`config.mk`:
```
export PLATFORM = ihp-sg13g2
export DESIGN_NAME = gysc_sample_fifo
export DESIGN_NICKNAME = d
export VERILOG_FILES = /design/src/rtl/gysc_sample_fifo.sv
export SDC_FILE = /design/constraint.sdc
export NUM_CORES = 2
export LEC_CHECK = 0
export ABC_AREA = 1
export BUFFER_PORTS_ARGS = -buffer_cell sg13g2_buf_2
export CAP_MARGIN = 25
export CORE_ASPECT_RATIO = 1.75
export CORE_MARGIN = 20
export CORE_UTILIZATION = 45
export DETAILED_ROUTE_END_ITERATION = 12
export SLEW_MARGIN = 20
export SYNTH_ARGS = -nofsm -noshare
export SYNTH_HDL_FRONTEND = slang
export SYNTH_SLANG_ARGS = --single-unit
```
`constraint.sdc`:
```
create_clock -name clk -period 2 [get_ports clk]
set_clock_uncertainty 0.2 [all_clocks]
set_input_delay 0.1 -clock clk [delete_from_list [all_inputs] [get_ports clk]]
set_output_delay 0.1 -clock clk [all_outputs]
set_load 0.02 [all_outputs]
```
`src/rtl/gysc_sample_fifo.sv`:
```
// Three-axis sample FIFO with decimation, watermark and fifo/stream/bypass overrun handling.
// Latency: a write strobe or pop at cycle N is visible on level/outputs at N+1.
// Backpressure: none upstream; when full, fifo mode discards new samples and stream mode drops the oldest.
//
// Ports:
//   clk, rst                           clock, synchronous active-high reset
//   sample_valid, x/y/z_filter_data    one-cycle sample pulse with per-axis data
//   fifo_write_ctrl[3:0]               decimation divider (store one of every DIV+1 samples)
//   fifo_mode_ctrl[1:0], [7:4]         mode (00/11 bypass, 01 fifo, 10 stream), watermark
//   rd_req                             one-cycle pop request
//   ovr_clr                            clears the sticky overrun flag
//   x/y/z_fifo_out, rd_valid           last popped entry and its one-cycle update pulse
//   fifo_level/empty/full/wtm/ovr      status
module gysc_sample_fifo #(
   parameter int DEPTH = 16,
   parameter int DW    = 32
) (
   input  logic                     clk,
   input  logic                     rst,
   input  logic                     sample_valid,
   input  logic [DW-1:0]            x_filter_data,
   input  logic [DW-1:0]            y_filter_data,
   input  logic [DW-1:0]            z_filter_data,
   input  logic [7:0]               fifo_write_ctrl,
   input  logic [7:0]               fifo_mode_ctrl,
   input  logic                     rd_req,
   input  logic                     ovr_clr,
   output logic [DW-1:0]            x_fifo_out,
   output logic [DW-1:0]            y_fifo_out,
   output logic [DW-1:0]            z_fifo_out,
   output logic                     rd_valid,
   output logic [$clog2(DEPTH):0]   fifo_level,
   output logic                     fifo_empty,
   output logic                     fifo_full,
   output logic                     fifo_wtm,
   output logic                     fifo_ovr
);

   localparam int AW = $clog2(DEPTH);
   localparam int LW = AW + 1;

   localparam logic [1:0]    MODE_FIFO   = 2'b01;
   localparam logic [1:0]    MODE_STREAM = 2'b10;
   localparam logic [DW-1:0] OUT_NAN     = DW'(32'h7FC0_0000);

   logic [3*DW-1:0] r_mem [DEPTH];
   logic [AW-1:0]   r_wp;
   logic [AW-1:0]   r_rp;
   logic [LW-1:0]   r_level;
   logic [3:0]      r_dec_cnt;
   logic [3:0]      r_div_prev;
   logic [1:0]      r_mode_prev;
   logic            r_ovr;
   logic            r_rd_valid;
   logic [DW-1:0]   r_x_out;
   logic [DW-1:0]   r_y_out;
   logic [DW-1:0]   r_z_out;

   logic [1:0] w_mode;
   logic [3:0] w_div;
   logic [3:0] w_wtm;
   logic       w_mode_chg;
   logic       w_div_chg;
   logic       w_active;
   logic       w_strobe;
   logic       w_full;
   logic       w_empty;
   logic       w_wr;
   logic       w_pop;
   logic       w_store;
   logic       w_drop;
   logic       w_ovr_set;
   logic       w_lvl_inc;
   logic       w_lvl_dec;

   assign w_mode     = fifo_mode_ctrl[1:0];
   assign w_div      = fifo_write_ctrl[3:0];
   assign w_wtm      = fifo_mode_ctrl[7:4];
   assign w_mode_chg = (w_mode != r_mode_prev);
   assign w_div_chg  = (w_div != r_div_prev);

   // Storage only operates in fifo/stream mode and not in the cycle the mode changes;
   // otherwise the queue is flushed.
   assign w_active   = ((w_mode == MODE_FIFO) || (w_mode == MODE_STREAM)) && !w_mode_chg;

   // A divider change restarts decimation and suppresses the strobe in that cycle.
   assign w_strobe   = sample_valid && !w_div_chg && (r_dec_cnt == w_div);

   assign w_full     = (r_level == LW'(DEPTH));
   assign w_empty    = (r_level == '0);
   assign w_wr       = w_active && w_strobe;
   // Pop qualifies on stored level only: a same-cycle write into an empty queue never falls through.
   assign w_pop      = w_active && rd_req && !w_empty;
   // A concurrent pop frees a slot, so a full queue accepts the write without overrun.
   assign w_store    = w_wr && (!w_full || w_pop || (w_mode == MODE_STREAM));
   assign w_drop     = w_wr && w_full && !w_pop && (w_mode == MODE_STREAM);
   assign w_ovr_set  = w_wr && w_full && !w_pop;
   assign w_lvl_inc  = w_store && !w_pop && !w_drop;
   assign w_lvl_dec  = w_pop && !w_store;

   always_ff @(posedge clk) begin
      if (rst) begin
         r_dec_cnt <= '0;
      end else if (w_div_chg) begin
         r_dec_cnt <= '0;
      end else if (sample_valid) begin
         if (r_dec_cnt == w_div) r_dec_cnt <= '0;
         else                    r_dec_cnt <= r_dec_cnt + 4'd1;
      end
   end

   // Storage array has no reset; pointers and level define what is valid.
   always_ff @(posedge clk) begin
      if (!rst && w_store) begin
         r_mem[r_wp] <= {x_filter_data, y_filter_data, z_filter_data};
      end
   end

   always_ff @(posedge clk) begin
      if (rst) begin
         r_wp        <= '0;
         r_rp        <= '0;
         r_level     <= '0;
         r_ovr       <= 1'b0;
         r_rd_valid  <= 1'b0;
         r_x_out     <= OUT_NAN;
         r_y_out     <= OUT_NAN;
         r_z_out     <= OUT_NAN;
         // Capture current controls so leaving reset is not seen as a change.
         r_div_prev  <= w_div;
         r_mode_prev <= w_mode;
      end else begin
         r_div_prev  <= w_div;
         r_mode_prev <= w_mode;
         if (!w_active) begin
            r_wp       <= '0;
            r_rp       <= '0;
            r_level    <= '0;
            r_rd_valid <= 1'b0;
            if (w_mode_chg)   r_ovr <= 1'b0;
            else if (ovr_clr) r_ovr <= 1'b0;
         end else begin
            r_rd_valid <= w_pop;
            if (w_pop) begin
               {r_x_out, r_y_out, r_z_out} <= r_mem[r_rp];
            end
            if (w_store)          r_wp <= r_wp + AW'(1);
            if (w_pop || w_drop)  r_rp <= r_rp + AW'(1);
            if (w_lvl_inc)        r_level <= r_level + LW'(1);
            else if (w_lvl_dec)   r_level <= r_level - LW'(1);
            // A new overrun in the same cycle as a clear leaves the flag set.
            if (w_ovr_set)        r_ovr <= 1'b1;
            else if (ovr_clr)     r_ovr <= 1'b0;
         end
      end
   end

   assign x_fifo_out = r_x_out;
   assign y_fifo_out = r_y_out;
   assign z_fifo_out = r_z_out;
   assign rd_valid   = r_rd_valid;
   assign fifo_level = r_level;
   assign fifo_ovr   = r_ovr;
   assign fifo_empty = w_empty;
   assign fifo_full  = w_full;
   assign fifo_wtm   = (w_wtm != 4'd0) && (r_level >= LW'(w_wtm));

endmodule

```
==> out/qor.yml <==
run_status:
  status: "finished, violations left"
  violations: "fanout limit, setup timing"
sta:
  rsz0062_at_grt: "true"
  setup_viol: 40
  layout_min_cycle_time_ps: 2030
  slew_headroom_pct: 83.5
  hold_violations: 0
  tns_ps: -403
  timing.hold.ws_ps: 82.4
  fin_crit_sh_pct: 101
  drv_fanout: 1
  setup_ws_ps: -28.7
  worst_slew_pin_slew_ps: 414
  fmax_mhz: 493
  report.final.slew_viol_count: 0
routing:
  drtPass1Iterations: 5
  avgViaCountPerCell: 6.10
  ant_nets: 0
  remaining_drc_errors: 0
  wl_um: 358000
  drt_iter0_markers: 4884
  vias: 68601
  wire_per_inst_um: 31.9
logic_synthesis:
  ys_seq_area_share_pct: 56.1
  synthDistinctLibCells: 31
  synth.avg_cell_area_um2: 17.7
  synthCells: 8163
  yosysWarnings: 1
  ys.flop_type: "dfrbpq_1"
  netlist_top_cells_area: "dfrbpq_1, o21ai_1, nand2_1"
  synth_area_um2: 145000
  ys_ff_latch: 1657
  synth_top_area_share_pct: 56.1
  yosys.area.top_type: "dfrbpq_1"
clocking:
  cts_root_buf: "buf_16"
  clock-sinks: 1657
  cts_buffer_depth: 4
  cts.clk_slew.worst_paths_ps: 30
  cts_tree: "done"
  htreeDepth: 5
  clock_latency_ps: 420
  cts_buffers: 249
cells_and_area:
  final_cell_area_um2: 182000
  final_cells: 11244
  syn_to_final_growth_pct: 25.9
  nets: 11335
  drive_gt1_share_pct: 12.8
critical_path:
  startpoint_type: "flip-flop"
  critPathRequiredTime_ps: 2070
  r2r_slack_ps: -30
  worstSetupStartpoint: "r_div_prev[1]"
  reg2reg_depth: 14
  r2r_start: "r_div_prev[1]"
  cp_max_fo: 8
  crit_arrival_ps: 2100
  reg2reg_to: "r_mem[9][83]"
  critPathKind: "flip-flop to flip-flop"
  end_kind: "flip-flop"
die:
  tap_cells: 0
  die_w_um: 469
  die_y_um: 790
  rows: 197
  boundaryPins: 223
  core_region_area_um2: 319000
  dieArea_um2: 370000
  start_util_pct: 45.4
placed_design:
  placed_cells: 10787
  place_area_um2: 164000
  port-buffer-count: 216
  dpl.hpwl_um: 277000
  gp_congestion: 0.568
pwr:
  power_density_nw_per_um2: 415
  vdd_ir_drop_max_mv: 18.3
  switchingPower_mw: 11.2
  p_clk_share_pct: 39.1
  p_int_mw: 64.5
  leakagePower_nw: 9800
  p_sw_share_pct: 14.8
  seq_power_share_pct: 59.2
  combPwrFrac_pct: 1.6
global_route:
  antenna_found_initial: 19
  grt_pass1_wl_um: 517000
  grt_usage_pct: 12.0
  grt_pass1_vias: 65965
  grt_overflow_total: 0
  grt_max_degree: 9
worst_hold_path:
  min_to: "r_mem[4][21]"
  min_from: "r_mem[4][21]"
  min_path_cells: 2
  hold_path.class: "flip-flop to flip-flop"
flow_run:
  cap_violations: 0
## area by class of cell
class                      count  area, um^2
tie                         1657       12000
antenna                       10        54.4
clock buffer                 266       12100
timing repair buffer        1923       27500
sequential                  1657       81200
inverter                     158         865
clock inverter                 1        5.44
fill                       16694      137000
multi-input combinational   5572       48700
## cell families after synthesis
kind of cell	count (synthesis)	share of synthesized area (%)
other	1	0.00501
AOI/OAI and AO/OA	2521	16.6
DFF	1657	56.1
and+or+nand+nor	3027	16.6
buffers and inverters	933	10.4
xor gates and xnor gates	12	0.120
muxes	12	0.150
## how the worst max path moves through the flow
stage | endpoint | slack (ps) | depth (start not counted)
3_3_place_gp | r_mem[10][58] | -120 | 15
2_1_floorplan | fifo_level[3] | 180 | 16
4_1_cts | x_fifo_out[4] | 0.4 | 12
6_report | r_mem[9][83] | -30 | 14
5_1_grt | r_mem[9][83] | -190 | 14
3_5_place_dp | r_mem[12][93] | -250 | 16
## cell usage after synthesis, types with 80 or more instances
cell type / instances
a21oi_1: 356
buf_4: 104
buf_1: 359
nand2b_1: 428
buf_16: 180
dfrbpq_1: 1657
a22oi_1: 86
inv_1: 157
o21ai_1: 1889
a221oi_1: 184
nand2_1: 1757
nor2_1: 216
nand3_1: 523
buf_2: 80
## worst max-delay path: stages, from the launching register on
cell,delay [ps]
dfrbpq_1,180
xnor2_1,130
nand2_2,80
nor2_2,80
nand2_2,70
inv_2,40
nand2_2,80
nor2_2,80
nand2_2,120
nor3_2,200
nand2_2,140
buf_8,140
buf_8,100
buf_2,110
o21ai_1,120
## flip-flops by register name, indices dropped and copies added (netlist names)
name and cells:
r_div_prev 4, r_mode_prev 2, r_mem 1536, r_rp 4
r_wp 4, x_fifo_out 32, rd_valid 1, fifo_level 5
y_fifo_out 32, z_fifo_out 32, r_dec_cnt 4, fifo_ovr 1
## routing by layer
metal	wire length (um)	global-route usage [%]	vias to the layer above
Metal5	31	0	-
Metal4	22600	0.649	9
Metal3	142000	17.1	2605
Metal2	193000	31.7	32318
Metal1	-	-	33669
## layout by cell type, fill, tap and decap left out, types with 7 or more instances in the layout
cell type,Yosys,routed
o21ai_1,1889,1889
nand2_1,1757,1728
tiehi,1,1657
dfrbpq_1,1657,1656
buf_1,359,691
nand3_1,523,523
nand2b_1,428,428
buf_2,80,428
buf_16,180,394
a21oi_1,356,350
buf_8,52,296
buf_4,104,242
nor2_1,216,214
a221oi_1,184,184
inv_1,157,156
dlygate4sd3_1,0,138
a22oi_1,86,86
nand2_2,21,50
and2_1,28,28
nand3b_1,17,17
xnor2_1,12,12
mux2_1,12,12
antennanp,0,10
nor3_1,11,10
nor2b_1,9,9
nor3_2,6,7
a21oi_2,1,7
## power groups by stage
stage	clock network (mW)	logic (mW)	registers, mW
finish	29.6	1.23	44.8
global route	30.8	1.37	44.8
CTS	29.6	1.16	44.8
detailed placement	0	0.983	45.2
global placement	0	0.985	45.2
floorplan	0	0.604	45.2
## stage by stage
step / util (%) / setup slack [ps] / power [mW]
final: 57.2 / -28.7 / 75.7
after global routing: 57.2 / -186 / 77.0
after CTS: 56.0 / 0.406 / 75.6
after detailed placement: 51.4 / -248 / 46.2
after global placement: 51.4 / -120 / 46.2
after floorplan: - / 180 / 45.8
## repair_timing
item	CTS	global route
pin swaps	8	25
setup buffers	9	34
hold buffers	137	1
hold endpoints to repair	1234	1
endpoints found under the setup margin	642	1560
resized for setup	34	301
(Power assumes the default switching activity.)
